==> src/rtl/ffdiv_result_fifo.sv <==
// ffdiv_result_fifo: result stage behind the 32-bit float divider.
// Packs each divider result into an IEEE-754 single word and classifies it.
// Word and class flags are queued in a small FIFO that a valid/ready consumer drains.
// Optional feature macro: FFDIV_LAT_CNT_EN adds a per-entry start-to-result latency (res_lat).
// Ports:
//   clk, rst_n                     clock, asynchronous active-low reset
//   div_start                      divider start strobe (restarts latency count)
//   sign, biased_exp, fraction     divider result fields
//   div_ready                      divider result valid (level; rising edge pushes)
//   res_valid, res_ready           head handshake toward the consumer
//   res_data, res_flags            head word and {nan,inf,zero,denorm}, zero when not valid
//   fifo_level                     occupied entries, 0..FIFO_DEPTH
//   ovf_err, clr_err               sticky overflow flag and its synchronous clear
//   res_lat                        (FFDIV_LAT_CNT_EN only) head latency in cycles, saturating
module ffdiv_result_fifo #(
  parameter int unsigned OPERAND_WIDTH     = 32,
  parameter int unsigned EXP_WIDTH         = 8,
  parameter int unsigned SIGNIFICAND_WIDTH = 24,
  parameter int unsigned FIFO_DEPTH        = 4
) (
  input  logic                            clk,
  input  logic                            rst_n,
  input  logic                            div_start,
  input  logic                            sign,
  input  logic [EXP_WIDTH-1:0]            biased_exp,
  input  logic [SIGNIFICAND_WIDTH-2:0]    fraction,
  input  logic                            div_ready,
  output logic                            res_valid,
  input  logic                            res_ready,
  output logic [OPERAND_WIDTH-1:0]        res_data,
  output logic [3:0]                      res_flags,
  output logic [$clog2(FIFO_DEPTH):0]     fifo_level,
`ifdef FFDIV_LAT_CNT_EN
  output logic [15:0]                     res_lat,
`endif
  output logic                            ovf_err,
  input  logic                            clr_err
);

  localparam int unsigned PTR_W  = $clog2(FIFO_DEPTH);
  localparam int unsigned LVL_W  = PTR_W + 1;
  localparam int unsigned FLAG_W = 4;
`ifdef FFDIV_LAT_CNT_EN
  localparam int unsigned LAT_W   = 16;
  localparam int unsigned ENTRY_W = LAT_W + FLAG_W + OPERAND_WIDTH;
`else
  localparam int unsigned ENTRY_W = FLAG_W + OPERAND_WIDTH;
`endif

  logic [ENTRY_W-1:0] r_mem [FIFO_DEPTH];
  logic [PTR_W-1:0]   r_wr_ptr;
  logic [PTR_W-1:0]   r_rd_ptr;
  logic [LVL_W-1:0]   r_count;
  logic               r_valid;
  logic [ENTRY_W-1:0] r_head;
  logic               r_ovf;
  logic               r_rdy_q;
  logic               r_armed;

  logic               w_edge;
  logic               w_full;
  logic               w_pop;
  logic               w_push;
  logic               w_drop;
  logic [LVL_W-1:0]   w_cnt_nxt;
  logic [PTR_W-1:0]   w_rd_nxt;
  logic [ENTRY_W-1:0] w_entry;
  logic [ENTRY_W-1:0] w_head_nxt;
  logic [FLAG_W-1:0]  w_flags;
  logic               w_exp_ones;
  logic               w_exp_zero;
  logic               w_frac_zero;

  // Result classification
  assign w_exp_ones  = &biased_exp;
  assign w_exp_zero  = ~|biased_exp;
  assign w_frac_zero = ~|fraction;
  assign w_flags     = {w_exp_ones & ~w_frac_zero, w_exp_ones & w_frac_zero,
                        w_exp_zero & w_frac_zero,  w_exp_zero & ~w_frac_zero};

`ifdef FFDIV_LAT_CNT_EN
  logic [LAT_W-1:0] r_lat_cnt;
  logic             r_counting;
  logic [LAT_W-1:0] w_lat_inc;
  logic [LAT_W-1:0] w_lat_val;

  assign w_lat_inc = (&r_lat_cnt) ? r_lat_cnt : r_lat_cnt + LAT_W'(1);
  // The stored value includes the push cycle itself, so start->edge distance is reported
  assign w_lat_val = div_start ? '0 : w_lat_inc;
  assign w_entry   = {w_lat_val, w_flags, OPERAND_WIDTH'({sign, biased_exp, fraction})};

  // Latency counter: restarts on div_start, frozen after the result edge
  always_ff @(posedge clk or negedge rst_n) begin
    if (!rst_n) begin
      r_lat_cnt  <= '0;
      r_counting <= 1'b0;
    end else if (div_start) begin
      r_lat_cnt  <= '0;
      r_counting <= 1'b1;
    end else if (w_edge) begin
      r_counting <= 1'b0;
    end else if (r_counting) begin
      r_lat_cnt  <= w_lat_inc;
    end
  end

  assign res_lat = r_head[ENTRY_W-1 -: LAT_W];
`else
  assign w_entry = {w_flags, OPERAND_WIDTH'({sign, biased_exp, fraction})};
`endif

  // r_armed blocks the first cycle after reset so an already-high div_ready is not an edge
  assign w_edge = div_ready & ~r_rdy_q & r_armed;
  assign w_full = (r_count == LVL_W'(FIFO_DEPTH));
  assign w_pop  = r_valid & res_ready;
  assign w_push = w_edge & (~w_full | w_pop);
  assign w_drop = w_edge & w_full & ~w_pop;

  assign w_rd_nxt = w_pop ? r_rd_ptr + PTR_W'(1) : r_rd_ptr;

  // Occupancy update
  always_comb begin
    w_cnt_nxt = r_count;
    if (w_push && !w_pop) begin
      w_cnt_nxt = r_count + LVL_W'(1);
    end else if (!w_push && w_pop) begin
      w_cnt_nxt = r_count - LVL_W'(1);
    end
  end

  // Next head: a push landing in the slot the read pointer moves to bypasses the memory
  assign w_head_nxt = (w_push && (w_rd_nxt == r_wr_ptr)) ? w_entry : r_mem[w_rd_nxt];

  // FIFO storage, pointers and registered head
  always_ff @(posedge clk or negedge rst_n) begin
    if (!rst_n) begin
      for (int i = 0; i < int'(FIFO_DEPTH); i++) begin
        r_mem[i] <= '0;
      end
      r_wr_ptr <= '0;
      r_rd_ptr <= '0;
      r_count  <= '0;
      r_valid  <= 1'b0;
      r_head   <= '0;
      r_ovf    <= 1'b0;
      r_rdy_q  <= 1'b0;
      r_armed  <= 1'b0;
    end else begin
      if (w_push) begin
        r_mem[r_wr_ptr] <= w_entry;
        r_wr_ptr        <= r_wr_ptr + PTR_W'(1);
      end
      r_rd_ptr <= w_rd_nxt;
      r_count  <= w_cnt_nxt;
      r_valid  <= (w_cnt_nxt != '0);
      r_head   <= (w_cnt_nxt != '0) ? w_head_nxt : '0;
      r_rdy_q  <= div_ready;
      r_armed  <= 1'b1;
      // Set has priority over clear
      if (w_drop) begin
        r_ovf <= 1'b1;
      end else if (clr_err) begin
        r_ovf <= 1'b0;
      end
    end
  end

  assign res_valid  = r_valid;
  assign res_data   = r_head[OPERAND_WIDTH-1:0];
  assign res_flags  = r_head[OPERAND_WIDTH +: FLAG_W];
  assign fifo_level = r_count;
  assign ovf_err    = r_ovf;

endmodule

==> config.mk <==
export PLATFORM = ihp-sg13g2
export DESIGN_NAME = ffdiv_result_fifo
export DESIGN_NICKNAME = d
export VERILOG_FILES = /design/src/rtl/ffdiv_result_fifo.sv
export SDC_FILE = /design/constraint.sdc
export NUM_CORES = 1
export LEC_CHECK = 0
export BUFFER_PORTS_ARGS = -buffer_cell sg13g2_buf_2
export CAP_MARGIN = 20
export CORE_MARGIN = 24
export CORE_UTILIZATION = 30
export DETAILED_ROUTE_END_ITERATION = 8
export GPL_TIMING_DRIVEN = 0
export PLACE_DENSITY = 0.58
export SLEW_MARGIN = 10
export SYNTH_ARGS = -nofsm -noshare
export SYNTH_HDL_FRONTEND = slang
export SYNTH_SLANG_ARGS = --single-unit
==> constraint.sdc <==
create_clock -name clk -period 1.2 [get_ports clk]
set_clock_uncertainty 0.15 [all_clocks]
set_input_delay 0.06 -clock clk [delete_from_list [all_inputs] [get_ports clk]]
set_output_delay 0.06 -clock clk [all_outputs]
set_load 0.1 [all_outputs]
# Word level (Yosys, flattened, before mapping)
# Index checks and enable logic that the tools add are counted.
# Widths: inputs -> output; s select.
# totals
register_bits	191
latch_bits	0
mem_bits_rw	0
romBits	0
in_bits	38
mem_count	0
# op_classes
n_addsub	4
n_mul	0
n_div	0
magnitude_cmp	3
eq_ne	2
n_shift	0
n_mux	13
bitwise	16
n_reduce_logical	13
# ops
operator	count
$mux 36	5
$bwmux 144	1
$bmux 36 s2	1
$demux 36 s2	1
$reduce_or 23->1	1
$and 1x1->1	10
$reduce_and 8->1	1
$reduce_or 8->1	1
$ge 3x3->1 const B	2
$mux 3	2
$not 2->3	2
$add 2x1->2 const B	2
$logic_and 1x1->1	4
$logic_not 1->1	4
$add 3x1->3 const B	1
$eq 3x3->1 const B	1
$lt 3x1->1 const B	1
$not 1->1	3
$reduce_bool 3->1	1
$sub 3x1->3 const B	1
$eq 2x2->1	1
$mux 1	2
$mux 2	1
$reduce_bool 2->1	1
$or 1x1->1	1

# Depth between registers and ports, before layout
# Gate-level depths: netlist of run 1.
# logic_depth
word_depth	10
depth_mapped	10
depth_no_buf	5

# Worst setup path before layout of run 1
# Ideal clock, no wire load.
# synth_timing
path_kind	reg-to-reg
from	register r_count[0] (netlist: fifo_level[0])
to	register r_head[23]
setup_ps	132
arrival_ps	1387
required_time_ps	918
slack_ps	-469
stages_incl_launch_ff	11
path_cell_list	dfrbpq_1 > buf_8 > nor2_2 > and3_1 > buf_8 > nor3_2 > buf_8 > and2_2 > buf_16 > buf_16 > a221oi_1
# synth_via
elab_chain_cells	10
elab_cells_between_ends	15
cone_classes	2 x add/sub; 1 x eq/ne; 4 x mux; 3 x bitwise; 5 x reduce/logical
# synth_lines
item	line_no	source
start, declared	53	logic [LVL_W-1:0] r_count;
start signal, assigned	154	r_count <= w_cnt_nxt;
$eq 3x3->1	114	assign w_full = (r_count == LVL_W'(FIFO_DEPTH));
$not 1->1	116	assign w_push = w_edge & (~w_full | w_pop);
$or 1x1->1	116	
$and 1x1->1	116	
$logic_not 1->1	126	end else if (!w_push && w_pop) begin
$logic_and 1x1->1	126	
$mux 3	126	
$mux 3	124	if (w_push && !w_pop) begin
$reduce_bool 3->1	156	r_head <= (w_cnt_nxt != '0) ? w_head_nxt : '0;
$mux 36 (*)	156	
end signal, assigned	156	
end, declared	55	logic [ENTRY_W-1:0] r_head;
# Mark *: on every way between the ends. The rest lies on a longest branch, timed or not.
# A chain may end at the register's enable or synchronous reset.

# Worst setup path in the final report of run 1
# layout_timing
from	register r_valid (netlist: res_valid)
to	register r_head[13]
# layout_via
elab_chain_cells	9
elab_cells_between_ends	19
cone_classes	1 x eq/ne; 8 x mux; 4 x bitwise; 6 x reduce/logical
# layout_lines
item	line_no	source
start, declared	54	logic r_valid;
start signal, assigned	155	r_valid <= (w_cnt_nxt != '0);
$and 1x1->1 (*)	115	assign w_pop = r_valid & res_ready;
$or 1x1->1	116	
$and 1x1->1	116	
$logic_not 1->1	126	
$logic_and 1x1->1	126	
$mux 3	126	
$mux 3	124	
$reduce_bool 3->1	156	
$mux 36 (*)	156	
# Mark *: on every way between the ends. The rest lies on a longest branch, timed or not. The select of a mux whose other input is x is not followed.

==> reports/qor.txt, run 1 <==
# Taps -> 0
Filler instances -> 3,506
Setup TNS -> -53,200 ps
Dpl cell area -> 0.0204 sq mm
Synth cell types -> 31
Num Clock Sinks -> 191
Global-route wire length before repair -> 80.3 mm
Final worst path period share -> 154%
Critical path's most frequent cell -> buf_8
CTS Buf Count -> 49
Area leader, netlist -> dfrbpq_1
RSZ-0062 raised after global routing -> yes
Highest routed layer -> Metal5
Setup ws final -> -647 ps
Kind of critical path -> flop to flop
Outcome -> finished, violations left
Die H -> 297 um
DR WL Metal4 -> 3.82 mm
Fin. Hold Viols -> 3
Post-DP HPWL -> 39.7 mm
Rows -> 65
# DRC -> 0
Final WL -> 56.7 mm
Rel. slew slack -> 84.0%
Clock latency on the worst-skew pair -> 380 ps
Post-synthesis sequential area ratio -> 50.4%
Fmax -> 541 MHz
Final design utilization -> 42.9%
Share of layout cells above drive strength 1 -> 24.5%
CTS tree -> done
Diodes inserted -> 0
IO Pins -> 79
Pwr dens -> 1340 mW/mm^2
Number of synthesis warnings -> 1
Max-slew violation count -> 0
Worst path slowest cell -> dfrbpq_2
Pre-antenna DRT Iters -> 5
H-tree levels -> 5
Vias in the first global route -> 9,834
All-Layer GR Usage -> 8.18%
Crit path capture type -> flop
# port buffers -> 69
Hold WC Path Type -> input pin to flop
Multi-input logic area -> 0.00760 sq mm
FF/Latch Area -> 0.00937 sq mm
Area contributors post-synth -> dfrbpq_1 50%, mux2_1 10%, o21ai_1 5.5%, nand2_1 4.3%, a22oi_1 4.3%
Netlist Area Pre-Place -> 0.0186 sq mm
Worst-path clk slew -> 30 ps
DRT antenna net count -> 0
Starting Density -> 30.4%
Vias per std cell -> 6.96
Avg Cell Area, Syn -> 17.7 sq um
Post-synth top area share -> 50.4%
Largest net degree at the start of global routing -> 17
Via count -> 9,797
Worst Path Arrival -> 1900 ps
Peak supply drop -> 98,500 uV
Root buf cell -> buf_8
CP Launch Type -> flop
Die footprint -> 0.0880 sq mm
Starting DRT DRC Count -> 845
WHS -> -100 ps
Die Width -> 297 um
Max-fanout violation count -> 1
CORE AREA -> 0.0611 sq mm
Routability congestion estimate -> 0.485
Layout Nets -> 1,444
Post-layout instance area -> 0.0262 sq mm
LEAKAGE -> 2460 nW
Violated checks -> negative hold slack, max-fanout violations, negative setup slack
Area growth from synthesis to layout -> 41.3%
Wire per inst -> 40.3 um
CP cell instances -> buf_1 > nand3_1 > xnor2_1 > nor3_2 > buf_8 > buf_16 > and2_2 > buf_16 > buf_8 > buf_8 > buf_8 > buf_8 > a221oi_1
Syn_nets -> 1,086
Antenna violations before repair -> 0
Total gr overflow -> 0
Synthesis-stage register bit count -> 191
Most used DFF post-synth -> dfrbpq_1
Final setup vio count -> 185
Crit-path max cell delay -> 220 ps
Clk buf depth -> 3
Critical Path RT -> 1250 ps
Pwr Total -> 35.2 mW
CP Max Fanout -> 8
Metal2 WL -> 26.5 mm
Min Tclk post-route -> 1850 ps
Synth Instances -> 1,048
Worst Tran Pin Value -> 401 ps
Max_cap viols -> 0
Metal3 WL -> 26.3 mm
==> through the flow <==
stage               hold WS [ps]  cells  worst slack, ps
floorplan                  -57.8   1048             -280
global placement            9.08   1117            -1730
detailed placement          10.3   1238            -1510
CTS                         -194   1396             -562
global route                -121   1407             -687
finish                      -100   1407             -647
==> per-layer routing <==
layer | vias to the layer above | global-route usage [%]
Metal1 | 4559 | -
Metal2 | 4683 | 18.9
Metal4 | 16 | 0.565
Metal3 | 539 | 13.8
Metal5 | - | 0
==> cells in the mapped netlist, drive strengths merged, types with 33 or more instances <==
cell type and instances:
inv 71, o21ai 113, nand3 43, dfrbpq 191, a221oi 36, nor3 35, buf 106, nand2 112
nand2b 47, a22oi 74, mux2 107, and3 33
==> repair_timing <==
| item | 4_1_cts | 5_1_grt |
|---|---|---|
| hold buffers | 35 | 1 |
| setup buffers | 87 | 14 |
| gates resized for setup | 340 | 35 |
| endpoints found under the hold margin | 169 | 4 |
| setup endpoints to repair | 185 | 186 |
| gates cloned | 0 | 0 |
| pin swaps | 42 | 28 |
==> critical path, delay by kind of cell, from the launching register on <==
kind	cells	cell delay, ps
buf+inv	8	640
xor+xnor	1	140
simple gates	3	310
flops	1	220
compound gates	1	200
==> sequential cells by signal, indices dropped and copies added (netlist names) <==
register and cells:
res_valid 1, r_rd_ptr 2, r_armed 1, ovf_err 1, r_wr_ptr 2, r_head 36
r_rdy_q 1, r_mem 144, fifo_level 3
==> cells by family (layout without fill, tap and decap cells) <==
kind of cell	Yosys count	after routing	share of synthesized area, %
simple gates	336	336	16.3
xor+xnor	10	10	0.782
compound gates	226	226	12.8
flops	191	191	50.4
other cells	1	1	0.0391
buf+inv	177	536	9.12
mux	107	107	10.5
==> final timing paths <==
check                                 startpoint                     to  slack, ps  cells after the start
setup reg to reg             res_valid$_DFF_PN0_   r_head[13]$_DFF_PN0_       -650                     13
hold / removal                         res_ready  r_rd_ptr[1]$_DFF_PN0_       -100                      4
setup / recovery             res_valid$_DFF_PN0_   r_head[13]$_DFF_PN0_       -650                     13
min in group asynchronous                  rst_n  r_mem[59]$_DFFE_PN0P_        110                      3
max in group asynchronous                  rst_n  r_mem[28]$_DFFE_PN0P_         70                      6
hold reg to reg            r_mem[17]$_DFFE_PN0P_  r_mem[17]$_DFFE_PN0P_        130                      2
==> layout by cell type, fill, tap and decap left out, types with 68 or more instances in the layout <==
master	synthesis	final
a22oi_1	74	74
buf_1	41	120
buf_16	4	87
buf_2	39	111
buf_8	17	92
dfrbpq_1	191	186
inv_1	71	68
mux2_1	107	107
nand2_1	111	93
o21ai_1	113	113
==> where the power goes <==
group          switching (mW)  internal (mW)
clock                    2.09           3.98
combinational            8.32           7.48
sequential              0.887           12.5
==> final cells by class <==
cell class / count / share of cell area [%]
plain buffers: 96 / 7.22
clock buffers: 51 / 5.79
clock inverters: 1 / 0.0208
inverters: 71 / 1.52
multi-input cells: 679 / 29.0
flip-flops and latches: 191 / 35.7
tie cells: 1 / 0.0277
repair buffers: 317 / 20.7
No activity file was read; power rests on OpenSTA's default activity.
==> run 2: changes to the inputs <==
Settings changed: PLACE_DENSITY 0.58 to 0.56.
Clock period 1.2 ns to 2 ns, I/O delays scaled along.
==> reports/qor.txt, run 2 (same netlist as run 1, synthesis figures left out) <==
Global-route wire length before repair -> 75.7 mm
Setup TNS -> 0 ps
H-tree levels -> 5
Commonest non-fill, non-tap cells in the layout -> 187 x dfrbpq_1, 137 x buf_1, 127 x buf_2
Number of cells after detailed placement -> 1,236
Rows -> 65
Worst Tran Pin Value -> 389 ps
Hold WC Path Type -> input pin to flop
Final setup vio count -> 0
Pre-antenna DRT Iters -> 4
Max FFs per register -> 144
# Taps -> 0
IO Pins -> 79
Fin. Hold Viols -> 0
All-Layer GR Usage -> 7.67%
CP cell instances -> buf_8 > nor2_2 > and3_1 > buf_8 > buf_4 > nor4_1 > buf_2 > buf_2 > buf_8 > buf_1 > mux2_1
Critical Path RT -> 2110 ps
Violated checks -> max-fanout violations
Final design utilization -> 36.6%
Layout Nets -> 1,367
Area growth from synthesis to layout -> 20.5%
Clock latency on the worst-skew pair -> 380 ps
DRT antenna net count -> 0
Total gr overflow -> 0
Max_cap viols -> 0
Worst-path clk slew -> 30 ps
WHS -> 47.8 ps
Starting DRT DRC Count -> 602
Wire per inst -> 39.1 um
Crit-path max cell delay -> 280 ps
Vias in the first global route -> 9,400
Via count -> 9,188
# DRC -> 0
RSZ-0062 raised after global routing -> no
CTS tree -> done
Critical path's most frequent cell -> buf_8
Peak supply drop -> 12,300 uV
Crit path capture type -> flop
Biggest register -> r_mem
Share of layout cells above drive strength 1 -> 16.8%
Antenna violations before repair -> 1
Rel. slew slack -> 84.5%
Vias per std cell -> 6.92
Min Tclk post-route -> 1920 ps
Num Clock Sinks -> 191
Max-fanout violation count -> 1
Die Width -> 297 um
Max-slew violation count -> 0
Final worst path period share -> 96.2%
Largest net degree at the start of global routing -> 17
Final WL -> 52.0 mm
Fmax -> 520 MHz
Die footprint -> 0.0880 sq mm
Clk buf depth -> 3
CTS Buf Count -> 49
Routability congestion estimate -> 0.483
CORE AREA -> 0.0611 sq mm
LEAKAGE -> 2560 nW
Post-DP HPWL -> 39.6 mm
Kind of critical path -> flop to flop
# port buffers -> 69
CP Launch Type -> flop
Worst path slowest cell -> buf_1
Starting Density -> 30.4%
Worst Path Arrival -> 2030 ps
Root buf cell -> buf_8
Diodes inserted -> 0
CP Max Fanout -> 8
Outcome -> finished, violations left
Commonest non-fill, non-tap cell in the layout -> dfrbpq_1
Non-Filler Instances -> 1,328
Die H -> 297 um
Pwr dens -> 844 mW/mm^2
## run 2: layer usage
layer | global-route usage [%] | wire length (um) | part of all wire (%)
Metal2 | 17.7 | 24400 | 47
Metal3 | 13.1 | 24600 | 47
Metal4 | 0.304 | 2810 | 5.4
Metal5 | 0.0387 | 192 | 0.37
## run 2: final timing paths
kind	from	end	slack (ps)	cells after the start
worst max-delay path	fifo_level[1]$_DFF_PN0_	r_mem[114]$_DFFE_PN0P_	80	11
worst min-delay path	div_ready	r_rdy_q$_DFF_PN0_	50	2
worst max register to register	fifo_level[1]$_DFF_PN0_	r_mem[114]$_DFFE_PN0P_	80	11
worst min register to register	r_mem[3]$_DFFE_PN0P_	r_mem[3]$_DFFE_PN0P_	130	2
max in group asynchronous	rst_n	r_mem[113]$_DFFE_PN0P_	910	5
min in group asynchronous	rst_n	r_mem[66]$_DFFE_PN0P_	130	3
## run 2: timing repair
item / in CTS / in global routing
endpoints found under the setup margin: 84 / 63
hold buffers: 35 / 0
pin swaps: 4 / 6
gates resized for setup: 30 / 16
endpoints found under the hold margin: 166 / 0
setup buffers: 0 / 7
## run 2: layout make-up
cell class / count / area [sq um]
Buffer: 106 / 1310
Tie cell: 1 / 7.26
Sequential cell: 191 / 9360
Timing Repair Buffer: 230 / 2290
Clock inverter: 1 / 5.44
Fill cell: 3893 / 38700
Inverter: 71 / 386
Clock buffer: 49 / 1500
Multi-Input combinational cell: 679 / 7500
## run 2: stage by stage
stage               worst slack (ps)  area (sq um)  power, mW
CTS                             6.74         22200       18.8
floorplan                        331         18600       12.7
global route                    2.54         22400       19.7
finish                          75.3         22400       18.9
global placement               -1030         19200       14.5
detailed placement              -727         20000       15.0
## run 2: worst max-delay path: cells and delay by family (launching register included)
kind	cells	cell delay, ps
flip-flops	1	190
buffers and inverters	7	990
AND/OR/NAND/NOR	3	230
multiplexers	1	230
## run 2: power breakdown
group          switching (mW)  internal, mW
clock                    1.23          2.38
sequential              0.471          7.49
combinational            4.53          2.76
total                    6.24          12.6
==> run 3: changes to the inputs <==
Settings changed: CORE_UTILIZATION 30 to 55, PLACE_DENSITY 0.56 to 0.86, RECOVER_POWER set to 25.
==> reports/qor.txt, run 3 (same netlist as run 1, synthesis figures left out) <==
Max_cap viols -> 0
Crit path capture type -> flop
Violated checks -> max-fanout violations
CTS Buf Count -> 49
Post-layout instance area -> 0.0222 sq mm
Commonest non-fill, non-tap cells in the layout -> 191 x dfrbpq_1, 177 x buf_1, 113 x o21ai_1
Critical Path RT -> 2050 ps
# port buffers -> 69
IO Pins -> 79
H-tree levels -> 5
Diodes inserted -> 0
# Taps -> 0
Num Clock Sinks -> 191
LEAKAGE -> 833 nW
Dpl cell area -> 0.0201 sq mm
Number of cells after detailed placement -> 1,238
Multi-input logic area -> 0.00750 sq mm
Total gr overflow -> 0
Antenna violations before repair -> 0
Worst-path clk slew -> 30 ps
CORE AREA -> 0.0326 sq mm
CTS tree -> done
All-Layer GR Usage -> 11.2%
# DRC -> 0
Final setup vio count -> 0
Die H -> 232 um
Worst path slowest cell -> a221oi_1
Max FFs per register -> 144
WHS -> 48.2 ps
Vias in the first global route -> 9,300
Global-route wire length before repair -> 69.6 mm
Die Width -> 232 um
Fmax -> 503 MHz
Vias per std cell -> 7.24
Max-fanout violation count -> 1
Filler instances -> 1,445
Min Tclk post-route -> 1990 ps
Clock latency on the worst-skew pair -> 390 ps
Fin. Hold Viols -> 0
Top delay family on crit path -> buffers and inverters
Pre-antenna DRT Iters -> 5
Max-slew violation count -> 0
CP Max Fanout -> 8
Pwr dens -> 837 mW/mm^2
Die footprint -> 0.0537 sq mm
Largest net degree at the start of global routing -> 17
Crit-path max cell delay -> 250 ps
Worst Tran Pin Value -> 437 ps
Worst Path Arrival -> 2030 ps
Post-DP HPWL -> 34.8 mm
Biggest register -> r_mem
Rel. slew slack -> 82.6%
Commonest non-fill, non-tap cell in the layout -> dfrbpq_1
Layout Nets -> 1,364
Wire per inst -> 35.1 um
Share of layout cells above drive strength 1 -> 13.2%
Rows -> 47
Area growth from synthesis to layout -> 19.5%
CP Launch Type -> flop
Peak supply drop -> 10,300 uV
Setup ws final -> 11.6 ps
Buffers and inverters on the worst path -> 4
Starting DRT DRC Count -> 950
CP cell instances -> nand3_1 > xnor2_1 > nor3_2 > buf_8 > buf_4 > buf_2 > buf_1 > a22oi_1 > a221oi_1
Outcome -> finished, violations left
Clk buf depth -> 3
DRT antenna net count -> 0
Kind of critical path -> flop to flop
Routability congestion estimate -> 0.500
Via count -> 9,590
Final worst path period share -> 99.4%
Non-Filler Instances -> 1,325
FF/Latch Area -> 0.00936 sq mm
Final WL -> 46.6 mm
Starting Density -> 57.0%
Root buf cell -> buf_8
Hold WC Path Type -> input pin to flop
Post-Place Setup Slack -> -515 ps
run 3: cell types whose count changed in the layout (fill, tap and decap cells not counted):
| cell | change |
|---|---|
| buf_1 | +40 |
| buf_16 | -1 |
| buf_2 | -38 |
| buf_4 | -2 |
| buf_8 | -3 |
| dfrbpq_1 | +4 |
| dfrbpq_2 | -4 |
| dlygate4sd3_1 | +1 |
run 3: final cells by class:
| type | count | area share (%) |
|---|---|---|
| Buffer | 106 | 5.89 |
| Clock buffer | 49 | 6.78 |
| Clock inverter | 1 | 0.0245 |
| Inverter | 71 | 1.74 |
| Multi-Input combinational cell | 679 | 33.8 |
| Sequential cell | 191 | 42.2 |
| Tie cell | 1 | 0.0327 |
| Timing Repair Buffer | 227 | 9.51 |
run 3: worst paths after layout:
path                                       startpoint                     to  slack (ps)  depth (start not counted)
worst max register to register    res_valid$_DFF_PN0_    r_head[0]$_DFF_PN0_          10                          9
worst max-delay path              res_valid$_DFF_PN0_    r_head[0]$_DFF_PN0_          10                          9
worst min register to register  r_mem[17]$_DFFE_PN0P_  r_mem[17]$_DFFE_PN0P_         130                          2
max in group asynchronous                       rst_n  r_mem[13]$_DFFE_PN0P_         670                          5
min in group asynchronous                       rst_n  r_mem[97]$_DFFE_PN0P_         370                          3
worst min-delay path                        div_ready      r_rdy_q$_DFF_PN0_          50                          2
run 3: timing repair:
action / in CTS / in global routing
hold buffers: 36 / 0
pin swaps: 2 / 4
hold endpoints to repair: 167 / 0
gates resized for setup: 17 / 14
endpoints found under the setup margin: 57 / 45
setup buffers: 0 / 1
run 3: worst reg2reg max path, stage delays in order, from the launching register on:
cell	delay, ps
dfrbpq_1	240
nand3_1	210
xnor2_1	160
nor3_2	100
buf_8	100
buf_4	120
buf_2	120
buf_1	220
a22oi_1	130
a221oi_1	250
run 3: stage by stage:
stage               util, %  power (mW)  TNS, ps
CTS                    68.2        18.4        0
detailed placement     61.6        14.7   -13010
global route           68.1        19.2   -0.402
floorplan                 -        12.7        0
finish                 68.1        18.6        0
global placement       58.9        14.2  -139510
run 3: metal layers:
metal / wire (um) / track usage, % / up-vias
Metal5: 405 / 0.147 / -
Metal1: - / - / 4385
Metal4: 4990 / 0.812 / 40
Metal3: 20900 / 18.3 / 798
Metal2: 20200 / 26.6 / 4367
run 3: power breakdown:
group	total, mW	switching, mW	internal, mW
Combinational	7.02	4.41	2.61
Clock	3.58	1.20	2.38
Sequential	7.97	0.493	7.48
Total	18.6	6.10	12.5
